This design was run with modified .lib files in place of the original ASAP7 PDK's. Gate delays, capacitances and power were changed (see the excerpt below), so these are not the results of the original ASAP7. The PDK's .lef, .gds and wire RC files are unchanged.

===== src/rtl/fetch_ctrl.sv =====
// fetch_ctrl: multi-cycle instruction fetch and PC-update controller for the word-addressed MIPS core.
// Define FETCH_TIMEOUT_EN to add a fetch watchdog that halts with a sticky fetch_err.
module fetch_ctrl #(
    parameter int EXEC_CYCLES = 2,
    parameter int TIMEOUT     = 16
) (
    input  logic        clk,
    input  logic        reset,
    output logic        imem_req,
    input  logic        imem_ack,
    input  logic [31:0] instr,
    input  logic        zero,
    input  logic        stall,
    output logic [31:0] ir,
    output logic        pc_update,
    output logic        pcsel,
    output logic        jump,
    output logic        isJR,
    output logic        link_we,
    output logic        halted,
    output logic        fetch_err
);
    typedef enum logic [2:0] {IDLE, FETCH, DECODE, EXEC, COMMIT, HALT} state_t;
    typedef enum logic [2:0] {C_SEQ, C_J, C_JAL, C_BEQ, C_BNE, C_JR, C_HLT} cls_t;
    state_t     state, nxt;
    cls_t       cls, dec;
    logic [3:0] cnt;
    logic       tmo;
    always_comb begin
        dec = ir[31:26] == 6'h02 ? C_J :
              ir[31:26] == 6'h03 ? C_JAL :
              ir[31:26] == 6'h04 ? C_BEQ :
              ir[31:26] == 6'h05 ? C_BNE :
              ir[31:26] == 6'h3F ? C_HLT :
              (ir[31:26] == 6'h00 && ir[5:0] == 6'h08) ? C_JR : C_SEQ;
    end
    always_comb begin
        nxt = state;
        case (state)
            IDLE:    nxt = FETCH;
            FETCH:   nxt = imem_ack ? DECODE : tmo ? HALT : FETCH;
            DECODE:  nxt = EXEC;
            EXEC:    nxt = (cnt == 4'd0 && !stall) ? COMMIT : EXEC;
            COMMIT:  nxt = cls == C_HLT ? HALT : FETCH;
            HALT:    nxt = HALT;
            default: nxt = IDLE;
        endcase
    end
`ifdef FETCH_TIMEOUT_EN
    localparam int TW = $clog2(TIMEOUT + 1);
    logic [TW-1:0] tcnt;
    assign tmo = tcnt == TW'(TIMEOUT - 1);
    // Counter is zero whenever outside FETCH, so every FETCH entry starts fresh.
    always_ff @(posedge clk or posedge reset) begin
        if (reset) begin
            tcnt      <= '0;
            fetch_err <= 1'b0;
        end else begin
            tcnt <= state == FETCH ? tcnt + 1'b1 : '0;
            if (state == FETCH && !imem_ack && tmo) fetch_err <= 1'b1;
        end
    end
`else
    assign tmo       = 1'b0;
    assign fetch_err = 1'b0;
`endif
    // Outputs are registered from the next state so they line up with the state they decode.
    always_ff @(posedge clk or posedge reset) begin
        if (reset) begin
            state     <= IDLE;
            cls       <= C_SEQ;
            cnt       <= 4'd0;
            ir        <= 32'd0;
            imem_req  <= 1'b0;
            pc_update <= 1'b0;
            pcsel     <= 1'b0;
            jump      <= 1'b0;
            isJR      <= 1'b0;
            link_we   <= 1'b0;
            halted    <= 1'b0;
        end else begin
            state <= nxt;
            if (state == FETCH && imem_ack) ir <= instr;
            if (state == DECODE) begin
                cls <= dec;
                cnt <= 4'(EXEC_CYCLES - 1);
            end
            if (state == EXEC && cnt != 4'd0) cnt <= cnt - 1'b1;
            imem_req  <= nxt == FETCH;
            halted    <= nxt == HALT;
            pc_update <= nxt == COMMIT && cls != C_HLT;
            pcsel     <= nxt == COMMIT && ((cls == C_BEQ && zero) || (cls == C_BNE && !zero));
            jump      <= nxt == COMMIT && (cls == C_J || cls == C_JAL);
            link_we   <= nxt == COMMIT && cls == C_JAL;
            isJR      <= nxt == COMMIT && cls == C_JR;
        end
    end
endmodule


===== config.mk =====
export PLATFORM = asap7
export DESIGN_NAME = fetch_ctrl
export DESIGN_NICKNAME = d
export VERILOG_FILES = /design/src/rtl/fetch_ctrl.sv
export SDC_FILE = /design/constraint.sdc
export NUM_CORES = 1
export LEC_CHECK = 0
export BUFFER_PORTS_ARGS = -buffer_cell BUFx2_ASAP7_75t_R
export CORE_ASPECT_RATIO = 2
export CORE_MARGIN = 1.2
export CORE_UTILIZATION = 40
export CORNER = TC
export CTS_BUF_LIST = BUFx4_ASAP7_75t_R BUFx8_ASAP7_75t_R
export CTS_CLUSTER_DIAMETER = 30
export DETAILED_ROUTE_END_ITERATION = 6
export GPL_TIMING_DRIVEN = 0
export MAX_ROUTING_LAYER = M5
export PLACE_DENSITY = 0.63
export SLEW_MARGIN = 20
export SYNTH_ARGS = -nofsm -noshare
export SYNTH_HDL_FRONTEND = slang
export SYNTH_SLANG_ARGS = --single-unit
export TC_NLDM_LIB_FILES = /design/modified/asap7sc7p5t_AO_RVT_TT_nldm_211120.lib /design/modified/asap7sc7p5t_INVBUF_RVT_TT_nldm_220122.lib /design/modified/asap7sc7p5t_OA_RVT_TT_nldm_211120.lib /design/modified/asap7sc7p5t_SIMPLE_RVT_TT_nldm_211120.lib /design/modified/asap7sc7p5t_SEQ_RVT_TT_nldm_220123.lib
export TNS_END_PERCENT = 100

===== constraint.sdc =====
# times in ps, capacitances in fF
create_clock -name clk -period 610 [get_ports clk]
set_clock_uncertainty 15 [all_clocks]
set_input_delay 30.5 -clock clk [delete_from_list [all_inputs] [get_ports clk]]
set_output_delay 30.5 -clock clk [all_outputs]
set_load 1 [all_outputs]

===== asap7_excerpts/config.mk =====
# From asap7/config.mk (excerpt)
# The design's config.mk overrides what is set with ?=.
export DONT_USE_CELLS          = *x1p*_ASAP7* *xp*_ASAP7*
export DONT_USE_CELLS          += SDF* ICG*
export PLACE_DENSITY ?= 0.60
export MIN_ROUTING_LAYER       ?= M2
export MIN_CLK_ROUTING_LAYER   ?= M4
export MAX_ROUTING_LAYER       ?= M7

===== asap7_excerpts/tech.lef =====
# From asap7/lef/asap7_tech_1x_201209.lef (excerpt)
LAYER M1
  TYPE ROUTING ;
  DIRECTION VERTICAL ;
  PITCH 0.036 ;
  WIDTH 0.018 ;
END M1
LAYER M2
  TYPE ROUTING ;
  DIRECTION HORIZONTAL ;
  WIDTH 0.018 ;
  PITCH 0.045 0.036 ;
END M2
LAYER M3
  TYPE ROUTING ;
  DIRECTION VERTICAL ;
  PITCH 0.036 ;
  WIDTH 0.018 ;
END M3
LAYER M4
  TYPE ROUTING ;
  DIRECTION HORIZONTAL ;
  PITCH 0.048 ;
  WIDTH 0.024 ;
END M4
LAYER M5
  TYPE ROUTING ;
  DIRECTION VERTICAL ;
  PITCH 0.048 ;
  WIDTH 0.024 ;
END M5
LAYER M6
  TYPE ROUTING ;
  DIRECTION HORIZONTAL ;
  PITCH 0.064 ;
  WIDTH 0.032 ;
END M6
LAYER M7
  TYPE ROUTING ;
  DIRECTION VERTICAL ;
  PITCH 0.064 ;
  WIDTH 0.032 ;
  TYPE ROUTING ;
  DIRECTION VERTICAL ;
END M7
# From asap7/lef/asap7sc7p5t_28_R_1x_220121a.lef (excerpt)
SITE asap7sc7p5t
  CLASS CORE ;
  SIZE 0.054 BY 0.270 ;
END asap7sc7p5t

===== asap7_excerpts/setRC.tcl =====
# From asap7/setRC.tcl (excerpt)
# Resistance in kohm and capacitance in fF, per um of wire. Final timing uses extracted values instead.
set_layer_rc -layer M2 -resistance 4.62311E-02 -capacitance 1.84542E-01
set_layer_rc -layer M3 -resistance 3.63251E-02 -capacitance 1.53955E-01
set_layer_rc -layer M4 -resistance 2.03083E-02 -capacitance 1.89434E-01
set_layer_rc -layer M5 -resistance 1.93005E-02 -capacitance 1.71593E-01
set_layer_rc -layer M6 -resistance 1.18619E-02 -capacitance 1.76146E-01
set_layer_rc -layer M7 -resistance 1.25311E-02 -capacitance 1.47030E-01
set_wire_rc -signal -resistance 3.23151E-02 -capacitance 1.73323E-01
set_wire_rc -clock -resistance 5.13971E-02 -capacitance 1.44549E-01

===== asap7_excerpts/modified/cells.lib =====
/* modified .lib (not the original values) */
/* Excerpt of the modified library that the flow read. It holds, for a selection of cell families,
   the type with the most total area after synthesis (run 1). Some cells of the worst setup path
   after synthesis (run 1) are included. Some of that path's arcs have their delay table, with only
   the index points near the path's slews and loads. Where several tables fit an arc's edges, the
   slowest sets its delay; tables that set no delay on this path are left out. Further tables are
   examples, with their first few index points only. All files have the units and conditions of the
   first. Other cells, attributes and tables are omitted. */
/* /design/modified/asap7sc7p5t_AO_RVT_TT_nldm_211120.lib (modified) */
library (asap7sc7p5t_AO_RVT_TT_nldm_211120) {
  delay_model : table_lookup;
  capacitive_load_unit (1,ff);
  leakage_power_unit : "1pW";
  time_unit : "1ps";
  voltage_unit : "1V";
  nom_voltage : 0.7;
  lu_table_template (delay_template_7x7_x1) {
    variable_1 : input_net_transition;
    variable_2 : total_output_net_capacitance;
  }
  cell (AOI22x1_ASAP7_75t_R) {
    area : 0.1458;
    leakage_power () {
      value : 178.105;
    }
    pin (Y) {
      direction : output;
      function : "(!A1 * !B1) + (!A1 * !B2) + (!A2 * !B1) + (!A2 * !B2)";
      max_capacitance : 46.08;
      timing () {
        related_pin : "A1";
        timing_sense : negative_unate;
        timing_type : combinational;
        cell_rise (delay_template_7x7_x1) {
          index_1 ("5, 10, 20");
          index_2 ("0.72, 1.44, 2.88");
          values ( \
            "12.5075, 15.5341, 21.4909", \
            "14.1405, 17.0935, 23.0662", \
            "17.606, 20.58, 26.5872" \
          );
        }
      }
    }
    pin (A1) {
      direction : input;
      capacitance : 1.52117;
      rise_capacitance : 1.52117;
      fall_capacitance : 1.49624;
    }
    pin (A2) {
      direction : input;
      capacitance : 1.71177;
      rise_capacitance : 1.71168;
      fall_capacitance : 1.71177;
    }
    pin (B1) {
      direction : input;
      capacitance : 1.38799;
      rise_capacitance : 1.38799;
      fall_capacitance : 1.38665;
    }
    pin (B2) {
      direction : input;
      capacitance : 1.59232;
      rise_capacitance : 1.57242;
      fall_capacitance : 1.59232;
    }
  }
}
/* /design/modified/asap7sc7p5t_INVBUF_RVT_TT_nldm_220122.lib (modified) */
library (asap7sc7p5t_INVBUF_RVT_TT_nldm_211120) {
  lu_table_template (delay_template_7x7_x1) {
    variable_1 : input_net_transition;
    variable_2 : total_output_net_capacitance;
  }
  cell (BUFx2_ASAP7_75t_R) {
    area : 0.0729;
    leakage_power () {
      value : 276.945;
    }
    pin (Y) {
      direction : output;
      function : "A";
      max_capacitance : 92.16;
      timing () {
        related_pin : "A";
        timing_sense : positive_unate;
        timing_type : combinational;
        cell_rise (delay_template_7x7_x1) {
          index_1 ("5, 10");
          index_2 ("1.44, 2.88, 5.76");
          values ( \
            "18.3388, 21.9293, 28.3994", \
            "20.2639, 23.7789, 30.3676" \
          );
        }
      }
    }
    pin (A) {
      direction : input;
      capacitance : 0.65182;
      rise_capacitance : 0.65182;
      fall_capacitance : 0.651761;
    }
  }
  cell (INVx1_ASAP7_75t_R) {
    area : 0.04374;
    leakage_power () {
      value : 88.5047;
    }
    pin (Y) {
      direction : output;
      function : "!A";
      max_capacitance : 46.08;
      timing () {
        related_pin : "A";
        timing_sense : negative_unate;
        timing_type : combinational;
        cell_rise (delay_template_7x7_x1) {
          index_1 ("5, 10");
          index_2 ("0.72, 1.44");
          values ( \
            "5.73293, 8.16824", \
            "7.22047, 9.6412" \
          );
        }
      }
    }
    pin (A) {
      direction : input;
      capacitance : 0.762511;
      rise_capacitance : 0.762511;
      fall_capacitance : 0.762166;
    }
  }
}
/* /design/modified/asap7sc7p5t_OA_RVT_TT_nldm_211120.lib (modified) */
library (asap7sc7p5t_OA_RVT_TT_nldm_211120) {
  lu_table_template (delay_template_7x7_x1) {
    variable_1 : input_net_transition;
    variable_2 : total_output_net_capacitance;
  }
  power_lut_template (power_template_7x7_x1) {
    variable_1 : input_transition_time;
    variable_2 : total_output_net_capacitance;
  }
  cell (OA21x2_ASAP7_75t_R) {
    area : 0.10206;
    leakage_power () {
      value : 195.604;
    }
    pin (Y) {
      direction : output;
      function : "(A1 * B) + (A2 * B)";
      max_capacitance : 92.16;
      timing () {
        related_pin : "B";
        timing_sense : positive_unate;
        timing_type : combinational;
        when : "(A1 * !A2)";
        cell_rise (delay_template_7x7_x1) {
          index_1 ("5, 10, 20");
          index_2 ("1.44, 2.88");
          values ( \
            "26.1514, 30.5646", \
            "27.5323, 31.9435", \
            "30.2789, 34.683" \
          );
        }
      }
      internal_power () {
        related_pin : "B";
        when : "(!A1 * A2)";
        rise_power (power_template_7x7_x1) {
          index_1 ("5, 10");
          index_2 ("1.44, 2.88");
          values ( \
            "0.161334, 0.16913", \
            "0.157895, 0.165456" \
          );
        }
      }
    }
    pin (A1) {
      direction : input;
      capacitance : 0.848667;
      rise_capacitance : 0.837132;
      fall_capacitance : 0.848667;
    }
    pin (A2) {
      direction : input;
      capacitance : 0.894883;
      rise_capacitance : 0.893404;
      fall_capacitance : 0.894883;
    }
    pin (B) {
      direction : input;
      capacitance : 0.876161;
      rise_capacitance : 0.876161;
      fall_capacitance : 0.86462;
    }
  }
}
/* /design/modified/asap7sc7p5t_SIMPLE_RVT_TT_nldm_211120.lib (modified) */
library (asap7sc7p5t_SIMPLE_RVT_TT_nldm_211120) {
  lu_table_template (delay_template_7x7_x1) {
    variable_1 : input_net_transition;
    variable_2 : total_output_net_capacitance;
  }
  power_lut_template (power_template_7x7_x1) {
    variable_1 : input_transition_time;
    variable_2 : total_output_net_capacitance;
  }
  cell (AND4x1_ASAP7_75t_R) {
    area : 0.10206;
    leakage_power () {
      value : 98.5767;
    }
    pin (Y) {
      direction : output;
      function : "(A * B * C * D)";
      max_capacitance : 46.08;
    }
    pin (A) {
      direction : input;
      capacitance : 0.749221;
      rise_capacitance : 0.747763;
      fall_capacitance : 0.749221;
    }
    pin (B) {
      direction : input;
      capacitance : 0.696176;
      rise_capacitance : 0.696176;
      fall_capacitance : 0.681873;
    }
    pin (C) {
      direction : input;
      capacitance : 0.692123;
      rise_capacitance : 0.692123;
      fall_capacitance : 0.675473;
    }
    pin (D) {
      direction : input;
      capacitance : 0.715402;
      rise_capacitance : 0.715402;
      fall_capacitance : 0.699051;
    }
  }
  cell (AND5x1_ASAP7_75t_R) {
    area : 0.11664;
    pin (Y) {
      direction : output;
      function : "(A * B * C * D * E)";
      max_capacitance : 368.64;
      timing () {
        related_pin : "E";
        timing_sense : positive_unate;
        timing_type : combinational;
        cell_rise (delay_template_7x7_x1) {
          index_1 ("10, 20, 40");
          index_2 ("5.76, 11.52");
          values ( \
            "81.3343, 112.411", \
            "83.4351, 114.501", \
            "86.8047, 117.895" \
          );
        }
      }
    }
    pin (A) {
      direction : input;
      capacitance : 0.649472;
      rise_capacitance : 0.647064;
      fall_capacitance : 0.649472;
    }
    pin (B) {
      direction : input;
      capacitance : 0.589254;
      rise_capacitance : 0.589254;
      fall_capacitance : 0.575795;
    }
    pin (C) {
      direction : input;
      capacitance : 0.588085;
      rise_capacitance : 0.588085;
      fall_capacitance : 0.573156;
    }
    pin (D) {
      direction : input;
      capacitance : 0.589898;
      rise_capacitance : 0.589898;
      fall_capacitance : 0.573636;
    }
    pin (E) {
      direction : input;
      capacitance : 0.63633;
      rise_capacitance : 0.63633;
      fall_capacitance : 0.618805;
    }
  }
  cell (NAND3x2_ASAP7_75t_R) {
    area : 0.2916;
    leakage_power () {
      value : 395.411;
    }
    pin (Y) {
      direction : output;
      function : "(!A) + (!B) + (!C)";
      max_capacitance : 92.16;
      timing () {
        related_pin : "A";
        timing_sense : negative_unate;
        timing_type : combinational;
        cell_rise (delay_template_7x7_x1) {
          index_1 ("5, 10, 20");
          index_2 ("1.44, 2.88");
          values ( \
            "10.9121, 14.399", \
            "12.7372, 16.2384", \
            "16.4223, 20.0499" \
          );
        }
      }
    }
    pin (A) {
      direction : input;
      capacitance : 2.90822;
      rise_capacitance : 2.8992;
      fall_capacitance : 2.90822;
    }
    pin (B) {
      direction : input;
      capacitance : 2.84281;
      rise_capacitance : 2.84281;
      fall_capacitance : 2.73082;
    }
    pin (C) {
      direction : input;
      capacitance : 2.62314;
      rise_capacitance : 2.62314;
      fall_capacitance : 2.49449;
    }
  }
  cell (NOR2x1_ASAP7_75t_R) {
    area : 0.08748;
    leakage_power () {
      value : 125.556;
    }
    pin (Y) {
      direction : output;
      function : "(!A * !B)";
      max_capacitance : 46.08;
      timing () {
        related_pin : "A";
        timing_sense : negative_unate;
        timing_type : combinational;
        cell_rise (delay_template_7x7_x1) {
          index_1 ("5, 10");
          index_2 ("0.72, 1.44");
          values ( \
            "9.11622, 11.872", \
            "10.5931, 13.3707" \
          );
        }
      }
    }
    pin (A) {
      direction : input;
      capacitance : 1.33181;
      rise_capacitance : 1.28178;
      fall_capacitance : 1.33181;
    }
    pin (B) {
      direction : input;
      capacitance : 1.35285;
      rise_capacitance : 1.35285;
      fall_capacitance : 1.34956;
    }
  }
  cell (OR3x1_ASAP7_75t_R) {
    area : 0.08748;
    leakage_power () {
      value : 147.192;
    }
    pin (Y) {
      direction : output;
      function : "(A) + (B) + (C)";
      max_capacitance : 46.08;
      internal_power () {
        related_pin : "C";
        rise_power (power_template_7x7_x1) {
          index_1 ("5, 10");
          index_2 ("0.72, 1.44");
          values ( \
            "0.0695508, 0.0724608", \
            "0.0669865, 0.0698424" \
          );
        }
      }
    }
    pin (A) {
      direction : input;
      capacitance : 0.822198;
      rise_capacitance : 0.822198;
      fall_capacitance : 0.819283;
    }
    pin (B) {
      direction : input;
      capacitance : 0.768756;
      rise_capacitance : 0.753023;
      fall_capacitance : 0.768756;
    }
    pin (C) {
      direction : input;
      capacitance : 0.769154;
      rise_capacitance : 0.751952;
      fall_capacitance : 0.769154;
    }
  }
  cell (OR4x1_ASAP7_75t_R) {
    area : 0.10206;
    pin (Y) {
      direction : output;
      function : "(A) + (B) + (C) + (D)";
      max_capacitance : 46.08;
      timing () {
        related_pin : "B";
        timing_sense : positive_unate;
        timing_type : combinational;
        cell_rise (delay_template_7x7_x1) {
          index_1 ("20, 40");
          index_2 ("0.72, 1.44, 2.88");
          values ( \
            "14.6862, 17.0852, 21.653", \
            "18.0038, 20.4328, 25.053" \
          );
        }
      }
    }
    pin (A) {
      direction : input;
      capacitance : 0.828683;
      rise_capacitance : 0.828683;
      fall_capacitance : 0.823572;
    }
    pin (B) {
      direction : input;
      capacitance : 0.767078;
      rise_capacitance : 0.752093;
      fall_capacitance : 0.767078;
    }
    pin (C) {
      direction : input;
      capacitance : 0.76141;
      rise_capacitance : 0.74647;
      fall_capacitance : 0.76141;
    }
    pin (D) {
      direction : input;
      capacitance : 0.788452;
      rise_capacitance : 0.771161;
      fall_capacitance : 0.788452;
    }
  }
  cell (TIEHIx1_ASAP7_75t_R) {
    area : 0.04374;
    leakage_power () {
      value : 1.45554;
    }
    pin (H) {
      direction : output;
      function : "1";
    }
  }
  cell (XOR2x2_ASAP7_75t_R) {
    area : 0.16038;
    leakage_power () {
      value : 236.902;
    }
    pin (Y) {
      direction : output;
      function : "(A * !B) + (!A * B)";
      max_capacitance : 92.16;
      timing () {
        related_pin : "A";
        timing_sense : positive_unate;
        timing_type : combinational;
        when : "!B";
        cell_rise (delay_template_7x7_x1) {
          index_1 ("5, 10");
          index_2 ("1.44, 2.88, 5.76");
          values ( \
            "19.0378, 22.2665, 27.8", \
            "20.0348, 23.2613, 28.7947" \
          );
        }
      }
    }
    pin (A) {
      direction : input;
      capacitance : 1.27996;
      rise_capacitance : 1.16641;
      fall_capacitance : 1.27996;
    }
    pin (B) {
      direction : input;
      capacitance : 1.35112;
      rise_capacitance : 1.35112;
      fall_capacitance : 1.34043;
    }
  }
}
/* /design/modified/asap7sc7p5t_SEQ_RVT_TT_nldm_220123.lib (modified) */
library (asap7sc7p5t_SEQ_RVT_TT_nldm_220123) {
  lu_table_template (delay_template_7x7) {
    variable_1 : input_net_transition;
    variable_2 : total_output_net_capacitance;
  }
  power_lut_template (passive_power_template_7x1) {
    variable_1 : input_transition_time;
  }
  cell (DFFASRHQNx1_ASAP7_75t_R) {
    area : 0.37908;
    leakage_power () {
      value : 435.718;
    }
    pin (QN) {
      direction : output;
      function : "IQN";
      max_capacitance : 46.08;
      timing () {
        related_pin : "CLK";
        timing_sense : non_unate;
        timing_type : rising_edge;
        cell_rise (delay_template_7x7) {
          index_1 ("5, 10, 20");
          index_2 ("2.88, 5.76, 11.52");
          values ( \
            "55.2514, 67.2424, 87.879", \
            "56.7208, 68.7126, 89.3495", \
            "59.5798, 71.5674, 92.2216" \
          );
        }
      }
    }
    pin (CLK) {
      direction : input;
      capacitance : 0.624914;
      rise_capacitance : 0.624914;
      fall_capacitance : 0.62248;
      internal_power () {
        when : "(!D * !RESETN * !SETN * !QN)";
        rise_power (passive_power_template_7x1) {
          index_1 ("5, 10, 20");
          values ( \
            "0.264344, 0.261467, 0.256636" \
          );
        }
      }
    }
    pin (D) {
      direction : input;
      capacitance : 0.758267;
      rise_capacitance : 0.758267;
      fall_capacitance : 0.754319;
    }
    pin (RESETN) {
      direction : input;
      capacitance : 0.998717;
      rise_capacitance : 0.998717;
      fall_capacitance : 0.995387;
    }
    pin (SETN) {
      direction : input;
      capacitance : 1.45726;
      rise_capacitance : 1.45427;
      fall_capacitance : 1.45726;
    }
    ff (IQN,IQNN) {
      clear : "!SETN";
      clocked_on : "CLK";
      next_state : "!D";
      preset : "!RESETN";
    }
  }
}

Results with the modified .lib:
======== Yosys cells after proc, flatten, opt, wreduce, memory -nomap -nowiden ========
Index checks and enable logic that the tools add are counted.
W data, S select, Z words.
storage, ports and cells
  register bits ........................... 49
  logic and storage cells ................. 65
operators by class
  add/subtract/negate cells ............... 1
  equal/unequal tests ..................... 21
  muxes and demuxes ....................... 12
  reduce and logical (&&, ||, !) cells .... 20
operators by type and width
  operator               number
  $mux W3                8
  $eq A3 B3 Y1 const B   7
  $pmux W3 S6            1
  $eq A3 B2 Y1 const B   4
  $eq A6 B2 Y1 const B   2
  $eq A6 B3 Y1 const B   2
  $logic_and A1 B1 Y1    11
  $eq A3 B1 Y1 const B   3
  $mux W4                2
  $eq A6 B4 Y1 const B   1
  $eq A6 B6 Y1 const B   1
  $logic_not A6 Y1       1
  $logic_not A4 Y1       1
  $reduce_bool A4 Y1     1
  $sub A4 B1 Y4 const B  1
  $logic_not A3 Y1       1
  $ne A3 B3 Y1 const B   1
  $logic_not A1 Y1       2
  $logic_or A1 B1 Y1     2
  $mux W2                1
  $reduce_bool A2 Y1     1

======== Longest topological paths before layout ========
Gate-level depths: netlist (run 1).
  word-level depth ........................ 8
  mapped depth ............................ 6

======== Worst setup path before layout (run 1) ========
Ideal clock, no wire load.
  path kind ............................... register to register
  start ................................... register ir[26]
  end ..................................... register cls[0]
  setup time .............................. 17.5 ps
  data arrival time ....................... 225.3 ps
  data required time ...................... 577.5 ps
  path slack .............................. 352.2 ps
  stages on the path, launching flop included .. 5
  buffers on the path ..................... 0
  clock period less this slack ............ 257.8 ps
  cells stage by stage .................... DFFASRHQNx1 AND5x1 AND5x1 OR4x1 OA21x2
on the way
  word-level cells in the longest chain between the ends .. 8
  elaborated cells between the ends (all ways) .. 13
  those cells by class .................... eq/ne: 5; mux: 6; reduce/logical: 2
RTL lines
  element                   RTL line  text
  start: declaration        14        output logic [31:0] ir,
  start signal: assignment  83        if (state == FETCH && imem_ack) ir <= instr;
  $logic_not A6 Y1          35        (ir[31:26] == 6'h00 && ir[5:0] == 6'h08) ? C_JR : C_SEQ;
  $logic_and A1 B1 Y1       35
  $mux W3                   35
  $mux W3                   34        ir[31:26] == 6'h3F ? C_HLT :
  $mux W3                   33        ir[31:26] == 6'h05 ? C_BNE :
  $mux W3                   32        ir[31:26] == 6'h04 ? C_BEQ :
  $mux W3                   31        ir[31:26] == 6'h03 ? C_JAL :
  $mux W3 (*)               30        dec = ir[31:26] == 6'h02 ? C_J :
  end signal: assignment    71        cls <= C_SEQ;
  end signal: assignment    85        cls <= dec;
  end: declaration          26        cls_t cls, dec;
Mark *: on every way between the ends. The rest lies on a longest branch, timed or not.
A chain may end at the register's enable or synchronous reset.

======== Worst setup path in the final report (run 1) ========
Ends and elaborated chain as after synthesis.

======== Use of the excerpt's cells after synthesis (run 1) ========
instances and area
  cell type         number  area (um^2)
  DFFASRHQNx1       49      18.575
  OA21x2            39      3.980
  OR3x1             37      3.237
  INVx1             50      2.187
  AND4x1            7       0.714
  BUFx2             8       0.583
  OR4x1             3       0.306
  AOI22x1           2       0.292
  NAND3x2           1       0.292
  NOR2x1            3       0.262
  AND5x1            2       0.233
  XOR2x2            1       0.160
  TIEHIx1           1       0.044
  other types (13)  34      3.164
  total             237     34.030

======== Slew, load and delay along the worst setup path after synthesis (run 1) ========
Ideal clock, no wire load.
launch
  path kind ............................... register to register
  clock arrival at the launching flip-flop .. 0.0 ps
arc by arc
  cell type    arc        edges         input transition (ps)  load capacitance (fF)  cell delay (ps)
  DFFASRHQNx1  CLK to QN  rise to rise  0.0                    3.72                   57.3
  AND5x1       A to Y     rise to rise  39.4                   1.30                   59.9
  AND5x1       E to Y     rise to rise  28.8                   2.03                   64.8
  OR4x1        B to Y     rise to rise  37.0                   0.88                   18.0
  OA21x2       B to Y     rise to rise  9.2                    0.76                   25.2
end of the path
  data arrival time ....................... 225.3 ps
  data required time ...................... 577.5 ps
  path slack .............................. 352.2 ps

Results with the modified .lib:
==> results by group, run 1 <==
Critical path
  • Crit path max fanout: 5
  • Worst path required time: 645 ps
  • RR Startpoint: ir[26]
  • CP startpoint: ir[26]
  • Crit start category: flip-flop
  • Critical path capture point type: flip-flop
  • Critical path arrival: 311 ps
  • CP Class: flip-flop to flip-flop

Global route
  • Global-route wire length before repair: 1.24 mm
  • Vias in the first global route: 2,752
  • GRT Total Usage: 0.0907
  • Total overflow reported by the global router: 0
  • Largest net degree at the start of global routing: 19

STA
  • Sum Neg Setup Slack: 0 ps
  • RSZ-0062 raised after global routing: no
  • Final setup fails: 0
  • Max-slew headroom: 0.737
  • Slew Viols, Final: 0
  • F_max: 3630 MHz
  • Crit share post-route: 0.452
  • Tightest Pin Transition: 84.1 ps
  • Hold Fails Final Rpt: 0
  • Tmin final: 276 ps

Floorplan
  • Core ar.: 82.2 um^2
  • Starting Density: 0.414
  • Die W: 8.92 um
  • # IOs: 77
  • Die H: 15.4 um
  • Row count: 47
  • Die area: 138 um^2

CTS
  • Cts repair resizes: 0
  • Total CTS buffers: 5
  • Setup bufs post-CTS: 0
  • H-tree depth: 2
  • Clock Latency Late Sink: 66 ps
  • TritonCTS clock tree: built
  • Clock tree sinks: 49
  • Root Buffer: BUFx4
  • Clk buf depth: 2
  • Clock slew at reported path FFs: 34 ps

Pwr
  • Worst vdd ir: 2110 uV
  • Power Density: 9380 nW/um^2
  • Cell leakage power: 0.0521 uW

Placed design
  • Placement Cell Area: 44.8 um^2
  • Final HPWL DP: 593 um
  • GPL Wtd Cong: 0.529
  • # port buffers: 75

Drt
  • ANT nets after route: 0
  • Initial DRC Count: 52
  • DRT Pass-1 Iters: 4
  • Routed via count: 2,644
  • Vias/cell: 5.30
  • Drc violations: 0
  • Routed len/inst: 1.50 um
  • Routed Wire Length: 749 um

Yosys
  • Post-synth cell types: 26
  • Seq/Total Area, Yosys: 0.546
  • Seq cells post-synth: 49
  • Syn Std Cell Area: 34.0 um^2
  • Synthesized instance count: 237
  • Share of the synthesized area in the top cell type: 0.546
  • Avg Cell Area, Syn: 0.144 um^2
  • Ys Warns: 1
  • Top cells by area, synth: DFFASRHQNx1 (55%), OA21x2 (12%), OR3x1 (9.5%), INVx1 (6.4%), AND4x1 (2.1%)
  • Post-synth top area cell: DFFASRHQNx1

Finish
  • Area Growth Syn to Fin: 41.9%
  • Number of diodes: 0
  • Cell area after layout: 48.3 um^2
  • Layout cell share with drive strength beyond 1: 0.454
  • Layout fillers: 477
  • Nets@finish: 441

Hold path
  • Hold Crit Class: input port to asynchronous set/reset pin

Status
  • Run status: finished, final reports clean

Job
  • MaxCap Viol Count: 0
==> per-layer routing <==
layer  global-route usage  vias to the layer above  wire, um
M1                      -                     1059         -
M2                  0.120                     1409       238
M3                  0.158                      130       408
M4                 0.0224                       46        50
M5                 0.0361                        0        51
M6                      -                        0         0
M7                      -                        -         0
==> critical path: stages, from the launching register on <==
cell and delay (ps):
DFFASRHQNx1 69, AND5x1 64, AND5x1 67, OR4x1 19
OA21x2 26
==> synth_stat cells (all sizes together) <==
cell type and instances:
AOI22 2, TIELO 1, OAI21 1, OR2 2
XOR2 1, INV 52, AO21 2, AND3 8
NAND2 3, AO22 2, AO32 2, DFFASRHQN 49
AND4 7, NAND3 1, AND5 2, AND2 5
TIEHI 1, NOR2 3, BUF 12, OR4 4
OR3 37, AOI211 1, OA21 39
==> state kept, by name, summed over array words and instances, names as in the netlist <==
register and count:
cnt 4, isJR 1, pcsel 1, link_we 1, state 3, ir 32, halted 1, pc_update 1
cls 3, jump 1, imem_req 1
==> cells in the final DEF (no fill, tap or decap), drive strengths merged <==
cell and instances:
NOR2 3, INV 53, OR4 4, OR3 37
OA21 39, AND4 7, TIELO 1, NAND3 1
AND5 2, AO22 2, AO32 2, BUF 131
NAND2 3, TIEHI 49, DFFASRHQN 49, AOI22 2
AND2 5, OR2 2, AOI211 1, XOR2 1
AND3 8, OAI21 1, AO21 2
==> cell families (layout without fill, tap and decap cells) <==
family / count (synthesis) / in the layout / synth area share
flip-flops: 49 / 49 / 0.546
XOR/XNOR: 1 / 1 / 0.00471
other: 2 / 50 / 0.00257
AO/OA/AOI/OAI: 49 / 49 / 0.154
AND/OR/NAND/NOR: 72 / 72 / 0.198
buffers and inverters: 64 / 184 / 0.0951
==> per-stage QoR <==
| step | power [uW] | util | worst slack, ps | hold slack [ps] | cells |
|---|---|---|---|---|---|
| after floorplan | 353 | - | 352 | 39.1 | 285 |
| after detailed placement | 404 | 0.545 | 337 | 41.6 | 456 |
| after global placement | 402 | 0.539 | 339 | 51.5 | 454 |
| final | 453 | 0.587 | 334 | 3.19 | 499 |
| after global routing | 472 | 0.587 | 330 | 0.0366 | 499 |
| after CTS | 456 | 0.587 | 335 | 1.11 | 499 |
==> power breakdown <==
group          switching [uW]  total [uW]  internal [uW]  leakage, uW
combinational             135         220           85.2       0.0366
clock                    37.1        51.1           14.1      0.00231
sequential               32.4         181            149       0.0131
total                     204         453            248       0.0521
==> repair_timing <==
| action | CTS | global route |
|---|---|---|
| endpoints found under the setup margin | 0 | 0 |
| hold buffers | 35 | 0 |
| hold endpoints to repair | 48 | 0 |
==> worst paths after layout <==
check	to	slack [ps]	cells after the start
min in group clk	pcsel	3	3
worst min-delay path	ir[23]	3	4
worst max-delay path	cls[0]	334	4
max in group asynchronous	link_we	493	5
worst max register to register	cls[0]	334	4
worst min register to register	cls[2]	50	1
==> final cells by class <==
| class | count | area, um^2 | area share |
|---|---|---|---|
| Tap cell | 94 | 2.74 | 0.0568 |
| Timing Repair Buffer | 112 | 8.46 | 0.175 |
| Sequential cell | 49 | 18.6 | 0.385 |
| Clock buffer | 7 | 0.860 | 0.0178 |
| Tie cell | 50 | 2.19 | 0.0453 |
| Clock inverter | 1 | 0.0729 | 0.00151 |
| Buffer | 12 | 0.933 | 0.0193 |
| Multi-Input combinational cell | 122 | 12.1 | 0.251 |
| Inverter | 52 | 2.32 | 0.0480 |
Note: power is estimated with default switching activity, not from simulation.
==> inputs of run 2 (changes only) <==
Clock period 610 ps to 280 ps, I/O delays scaled along.
Results with the modified .lib:
==> run 2 against run 1 <==
Net effect: power rose by 120%; die area did not move; combinational power rose by 120%; global-route usage rose by 0.32 points; utilization rose by 3.3 points; critical path depth did not move; cell count rose by 7.4%; fmax fell by 0.38%; first-iteration DRC count fell by 5.8%; critical path type unchanged; largest cell class unchanged; highest routed layer unchanged.
==> results by group, run 2 (synthesized netlist as in run 1, its figures left out) <==
Critical path
  • Critical path capture point type: flip-flop
  • Worst-path cell chain: AND5x1 -> AND5x1 -> OR4x1 -> OA21x2
  • CP max stage delay: 69 ps (about the same)
  • Worst path required time: 316 ps (-330 ps)
  • Slowest-stage cell, CP: DFFASRHQNx1
  • Crit start category: flip-flop
  • Crit-path most repeated cell: AND5x1
  • Crit path max fanout: 5 (unchanged)
  • Critical path arrival: 312 ps (about the same)
  • CP Class: flip-flop to flip-flop

Global route
  • Global-route wire length before repair: 1.28 mm (+3.6%)
  • Largest net degree at the start of global routing: 19 (unchanged)
  • GRT Total Usage: 0.0939 (+0.00316)
  • Vias in the first global route: 2,922 (+6.2%)
  • Total overflow reported by the global router: 0 (unchanged)

Pwr
  • Power Density: 19,500 nW/um^2 (+110%)
  • Sequential power share: 0.398 (-0.003)
  • Cell leakage power: 0.0572 uW (+9.8%)
  • Gate power share: 0.490 (+0.004)
  • Worst vdd ir: 4530 uV (+110%)
  • Internal power: 544 uW (+120%)
  • Clock power frac: 0.112 (about the same)
  • Psw: 448 uW (+120%)
  • Switching Fraction: 0.451 (about the same)

Drt
  • Routed len/inst: 1.45 um (-3.7%)
  • ANT nets after route: 0 (unchanged)
  • Routed via count: 2,812 (+6.4%)
  • Initial DRC Count: 49 (-5.8%)
  • Drc violations: 0 (unchanged)
  • Routed Wire Length: 775 um (+3.5%)
  • Vias/cell: 5.25 (-0.99%)
  • DRT Pass-1 Iters: 2 (-2)

Finish
  • Commonest non-fill, non-tap cell in the layout: BUFx2
  • Layout fillers: 454 (-4.8%)
  • Largest regs: ir: 32 flops, cnt: 4 flops
  • Nets@finish: 478 (+8.4%)
  • Number of diodes: 0 (unchanged)
  • Commonest cells after routing, fill and taps aside: BUFx2 (155), INVx1 (49), DFFASRHQNx1 (49), TIEHIx1 (49), OA21x2 (39)
  • Layout cell share with drive strength beyond 1: 0.500 (+0.0457)
  • Max FFs per register: 32 (unchanged)
  • Biggest register: ir
  • Area Growth Syn to Fin: 49.8%

STA
  • RSZ-0062 raised after global routing: no
  • Tightest Pin Transition: 96.9 ps (+12.9 ps)
  • Final setup fails: 0 (unchanged)
  • Crit share post-route: 0.988 (+0.536)
  • Hold Fails Final Rpt: 0 (unchanged)
  • Slew Viols, Final: 0 (unchanged)
  • Max-slew headroom: 0.697 (-0.0402)
  • Setup slack after layout: 3.37 ps (-331 ps)
  • Sum Neg Setup Slack: 0 ps (unchanged)
  • Tmin final: 277 ps (+1.04 ps)
  • F_max: 3610 MHz (-0.38%)

CTS
  • H-tree depth: 2 (unchanged)
  • Clock tree sinks: 49 (unchanged)
  • Cts repair resizes: 0 (unchanged)
  • TritonCTS clock tree: built
  • Clock Latency Late Sink: 67 ps (about the same)
  • Clock slew at reported path FFs: 35 ps (about the same)
  • Setup bufs post-CTS: 0 (unchanged)
  • Root Buffer: BUFx4
  • Hold_buf cts: 72 (+110%)
  • Total CTS buffers: 5 (unchanged)
  • Clk buf depth: 2 (unchanged)

Hold path
  • Hold Crit Class: input port to flip-flop

Placed design
  • # port buffers: 75 (unchanged)
  • Final HPWL DP: 593 um (unchanged)
  • GPL Wtd Cong: 0.529 (unchanged)
  • Worst setup slack after placement: 7.31 ps (-330 ps)

Floorplan
  • Die H: 15.4 um (unchanged)
  • Die W: 8.92 um (unchanged)
  • Die area: 138 um^2 (unchanged)
  • # IOs: 77 (unchanged)
  • Starting Density: 0.414 (unchanged)
  • Core ar.: 82.2 um^2 (unchanged)
  • Row count: 47 (unchanged)

Status
  • Run status: finished, final reports clean

Job
  • MaxCap Viol Count: 0 (unchanged)
[run 2: cell types whose count changed in the layout (fill, tap and decap cells not counted), sizes merged]
cell	change
BUF	+37
[run 2: layout make-up]
class	instances	area, um^2	share of cell area
Sequential cell	49	18.6	0.364
Clock buffer	7	0.860	0.0169
Tie cell	50	2.19	0.0429
Clock inverter	1	0.0729	0.00143
Tap cell	94	2.74	0.0538
Inverter	52	2.32	0.0455
Timing Repair Buffer	149	11.2	0.219
Buffer	12	0.933	0.0183
Multi-Input combinational cell	122	12.1	0.238
[run 2: power groups by stage]
stage | registers (uW) | clock network (uW) | logic [uW]
after CTS | 395 | 113 | 490
after floorplan | 395 | 0 | 373
final | 395 | 111 | 486
after detailed placement | 403 | 0 | 476
after global placement | 402 | 0 | 474
after global routing | 401 | 120 | 513
[run 2: worst max-delay path, delay by kind of cell, from the launching register on]
family	cells	cell delay (ps)
DFF	1	69
and+or+nand+nor	3	150
AOI/OAI and AO/OA	1	26
[run 2: stage by stage]
step           instances  cell area [um^2]  power, uW  utilization  hold slack (ps)
2_1_floorplan        285              36.1        768            -             22.6
3_3_place_gp         454              44.3        875        0.539             47.1
3_5_place_dp         456              44.8        879        0.545             25.1
4_1_cts              536              51.0        999        0.620             3.21
5_1_grt              536              51.0       1030        0.620             2.52
6_report             536              51.0        992        0.620             5.23
[run 2: routing by layer]
metal	track usage	vias to the layer above	routed length, um
M1	-	1133	-
M2	0.121	1503	242
M3	0.168	130	431
M4	0.0224	46	51
M5	0.0349	0	49
M6	-	0	0
M7	-	-	0
[run 2: path summary, 6_finish.rpt]
kind,startpoint,endpoint,slack [ps],cells after the start
max,ir[26],cls[0],3,4
min,stall,state[1],5,4
max reg2reg,ir[26],cls[0],3,4
min reg2reg,cls[2],cls[2],50,1
max in group asynchronous,reset,cls[1],181,6
min in group asynchronous,reset,ir[25],18,6
==> inputs of run 3 (changes only) <==
--- a/config.mk
+++ b/config.mk
@@ -10,3 +10,3 @@
 export CORE_MARGIN = 1.2
-export CORE_UTILIZATION = 40
+export CORE_UTILIZATION = 38
 export CORNER = TC
@@ -17,3 +17,3 @@
 export MAX_ROUTING_LAYER = M5
-export PLACE_DENSITY = 0.63
+export PLACE_DENSITY = 0.6
 export SLEW_MARGIN = 20
--- a/constraint.sdc
+++ b/constraint.sdc
@@ -5,2 +5,2 @@
 set_output_delay 14 -clock clk [all_outputs]
-set_load 1 [all_outputs]
+set_load 0.5 [all_outputs]
Results with the modified .lib:
==> run 3 against run 2 <==
Net effect: global-route usage down 0.20 points; sequential share of layout area down 0.53 points; largest cell class unchanged; highest routed layer unchanged; die area up 4.1%; largest power group unchanged; hold slack worse by 2.1 ps; critical path type unchanged.
==> results by group, run 3 (synthesized netlist as in run 1, its figures left out) <==
Status
  • Run status: finished, final reports clean

STA
  • Sum Neg Setup Slack: 0 ps (unchanged)
  • Max-slew headroom: 0.809 (+0.112)
  • Slew Viols, Final: 0 (unchanged)
  • RSZ-0062 raised after global routing: no
  • F_max: 3710 MHz (+2.6%)
  • Tightest Pin Transition: 61.2 ps (-35.7 ps)
  • Final setup fails: 0 (unchanged)
  • Hold Fails Final Rpt: 0 (unchanged)
  • Tmin final: 270 ps (-7.00 ps)
  • Crit share post-route: 0.963 (-0.0250)

Critical path
  • Worst path required time: 320 ps (+5 ps)
  • R2R Setup Slk: 10 ps (+7 ps)
  • Critical path capture point type: flip-flop
  • Path depth of the worst reg2reg path: 4 (unchanged)
  • CP Class: flip-flop to flip-flop
  • Worst-path cell chain: AND5x1 -> AND5x2 -> OR4x1 -> OA21x2
  • Crit start category: flip-flop
  • RR Startpoint: ir[26]
  • Slowest-stage cell, CP: DFFASRHQNx1
  • Top delay family on crit path: simple AND/OR/NAND/NOR gates
  • CP max stage delay: 68 ps (about the same)
  • WP buf/inv: 0 (unchanged)
  • Worst R2R End: cls[0]
  • Critical path arrival: 310 ps (-2 ps)
  • Crit path max fanout: 5 (unchanged)

CTS
  • Clock tree sinks: 49 (unchanged)
  • H-tree depth: 2 (unchanged)
  • Clock slew at reported path FFs: 35 ps (about the same)
  • Clk buf depth: 2 (unchanged)
  • Clock Latency Late Sink: 67 ps (about the same)
  • Root Buffer: BUFx4
  • Total CTS buffers: 5 (unchanged)
  • TritonCTS clock tree: built

Hold path
  • WHS Path Cells: 5 (+1)
  • Worst hold path startpoint: zero
  • Hold Path Sink: pcsel
  • Hold Crit Class: input port to flip-flop

Floorplan
  • Die H: 15.8 um (+2.2%)
  • Core ar.: 87.9 um^2 (+6.9%)
  • Row count: 49 (+4.3%)
  • Die area: 143 um^2 (+4.1%)
  • Starting Density: 0.387 (-0.0266)
  • Die W: 9.09 um (+1.9%)
  • # IOs: 77 (unchanged)

Global route
  • Largest net degree at the start of global routing: 25 (+6)
  • Vias in the first global route: 2,859 (-2.2%)
  • Total overflow reported by the global router: 0 (unchanged)
  • Global-route wire length before repair: 1.27 mm (-1.1%)
  • GRT Total Usage: 0.0919 (-0.00197)

Pwr
  • Worst vdd ir: 4220 uV (-6.9%)
  • Cell leakage power: 0.0586 uW (+2.4%)
  • Power Density: 19,100 nW/um^2 (-1.6%)

Job
  • MaxCap Viol Count: 0 (unchanged)

Finish
  • Layout cell share with drive strength beyond 1: 0.507 (+0.00673)
  • Non-Filler Instances: 544 (+1.5%)
  • Commonest non-fill, non-tap cell in the layout: BUFx2
  • Number of diodes: 0 (unchanged)
  • Nets@finish: 482 (+0.84%)
  • Area Growth Syn to Fin: 52.0%
  • Largest regs: ir: 32 flops, cnt: 4 flops
  • Max FFs per register: 32 (unchanged)
  • Biggest register: ir
  • Commonest cells after routing, fill and taps aside: BUFx2 (155), INVx1 (49), DFFASRHQNx1 (49), TIEHIx1 (49), OA21x2 (39)

Drt
  • Routed Wire Length: 783 um (+1.0%)
  • Vias/cell: 5.21 (-0.66%)
  • Routed len/inst: 1.44 um (-0.45%)
  • Drc violations: 0 (unchanged)
  • DRT Pass-1 Iters: 3 (+1)
  • Initial DRC Count: 51 (+4.1%)
  • ANT nets after route: 0 (unchanged)
  • Routed via count: 2,835 (+0.82%)

Placed design
  • Final HPWL DP: 580 um (-2.2%)
  • # port buffers: 75 (unchanged)
  • GPL Wtd Cong: 0.528 (-0.17%)
  • Placed cell count: 460 (+0.88%)
-- run 3: area by class of cell --
cell class	instances	area, um^2
flip-flops and latches	49	18.6
plain buffers	12	0.933
repair buffers	153	11.7
clock buffers	6	0.685
fillers	504	36.1
inverters	52	2.32
multi-input cells	122	12.3
well taps	98	2.86
tie cells	50	2.19
clock inverters	2	0.160
-- run 3: per-stage QoR --
step	hold slack, ps	instance area [um^2]	power, uW	setup WS [ps]	util
after floorplan	22.6	36.1	754	22.2	-
after global placement	47.0	44.5	861	6.48	0.506
after detailed placement	13.2	45.1	865	5.34	0.513
after CTS	1.57	51.1	985	3.01	0.582
after global routing	0.0645	51.7	1030	4.05	0.589
final	3.09	51.7	990	10.4	0.589
-- run 3: how the worst max path moves through the flow --
| stage | from | endpoint | slack, ps | cells past startpoint |
|---|---|---|---|---|
| after global routing | ir[26] | cls[0] | 4 | 4 |
| after CTS | ir[30] | cls[0] | 3 | 4 |
| after floorplan | ir[26] | cls[0] | 22 | 4 |
| final | ir[26] | cls[0] | 10 | 4 |
| after detailed placement | state[1] | isJR | 5 | 4 |
| after global placement | state[1] | isJR | 6 | 4 |
-- run 3: tightest hold or removal path: cells and delay by family --
| kind | cells | cell delay, ps |
|---|---|---|
| AO/OA/AOI/OAI | 1 | 28 |
| buffers and inverters | 3 | 39 |
| AND/OR/NAND/NOR | 1 | 21 |
-- run 3: repair_timing --
action,CTS,global route
hold endpoints to repair,65,0
setup buffers,0,4
hold buffers,72,0
setup endpoints to repair,0,4
gates resized for setup,0,1
-- run 3: power by group --
group | total [uW] | leakage, uW | switching (uW) | internal (uW)
logic | 489 | 0.0434 | 293 | 195
clock network | 110 | 0.00201 | 84.5 | 25.9
registers | 391 | 0.0131 | 67.0 | 324
-- run 3: metal layers --
layer | up-vias | wire length (um) | track usage
M1 | 1141 | - | -
M2 | 1508 | 244 | 0.121
M3 | 136 | 435 | 0.162
M4 | 50 | 51 | 0.0224
M5 | 0 | 52 | 0.0339
M6 | 0 | 0 | -
M7 | - | 0 | -
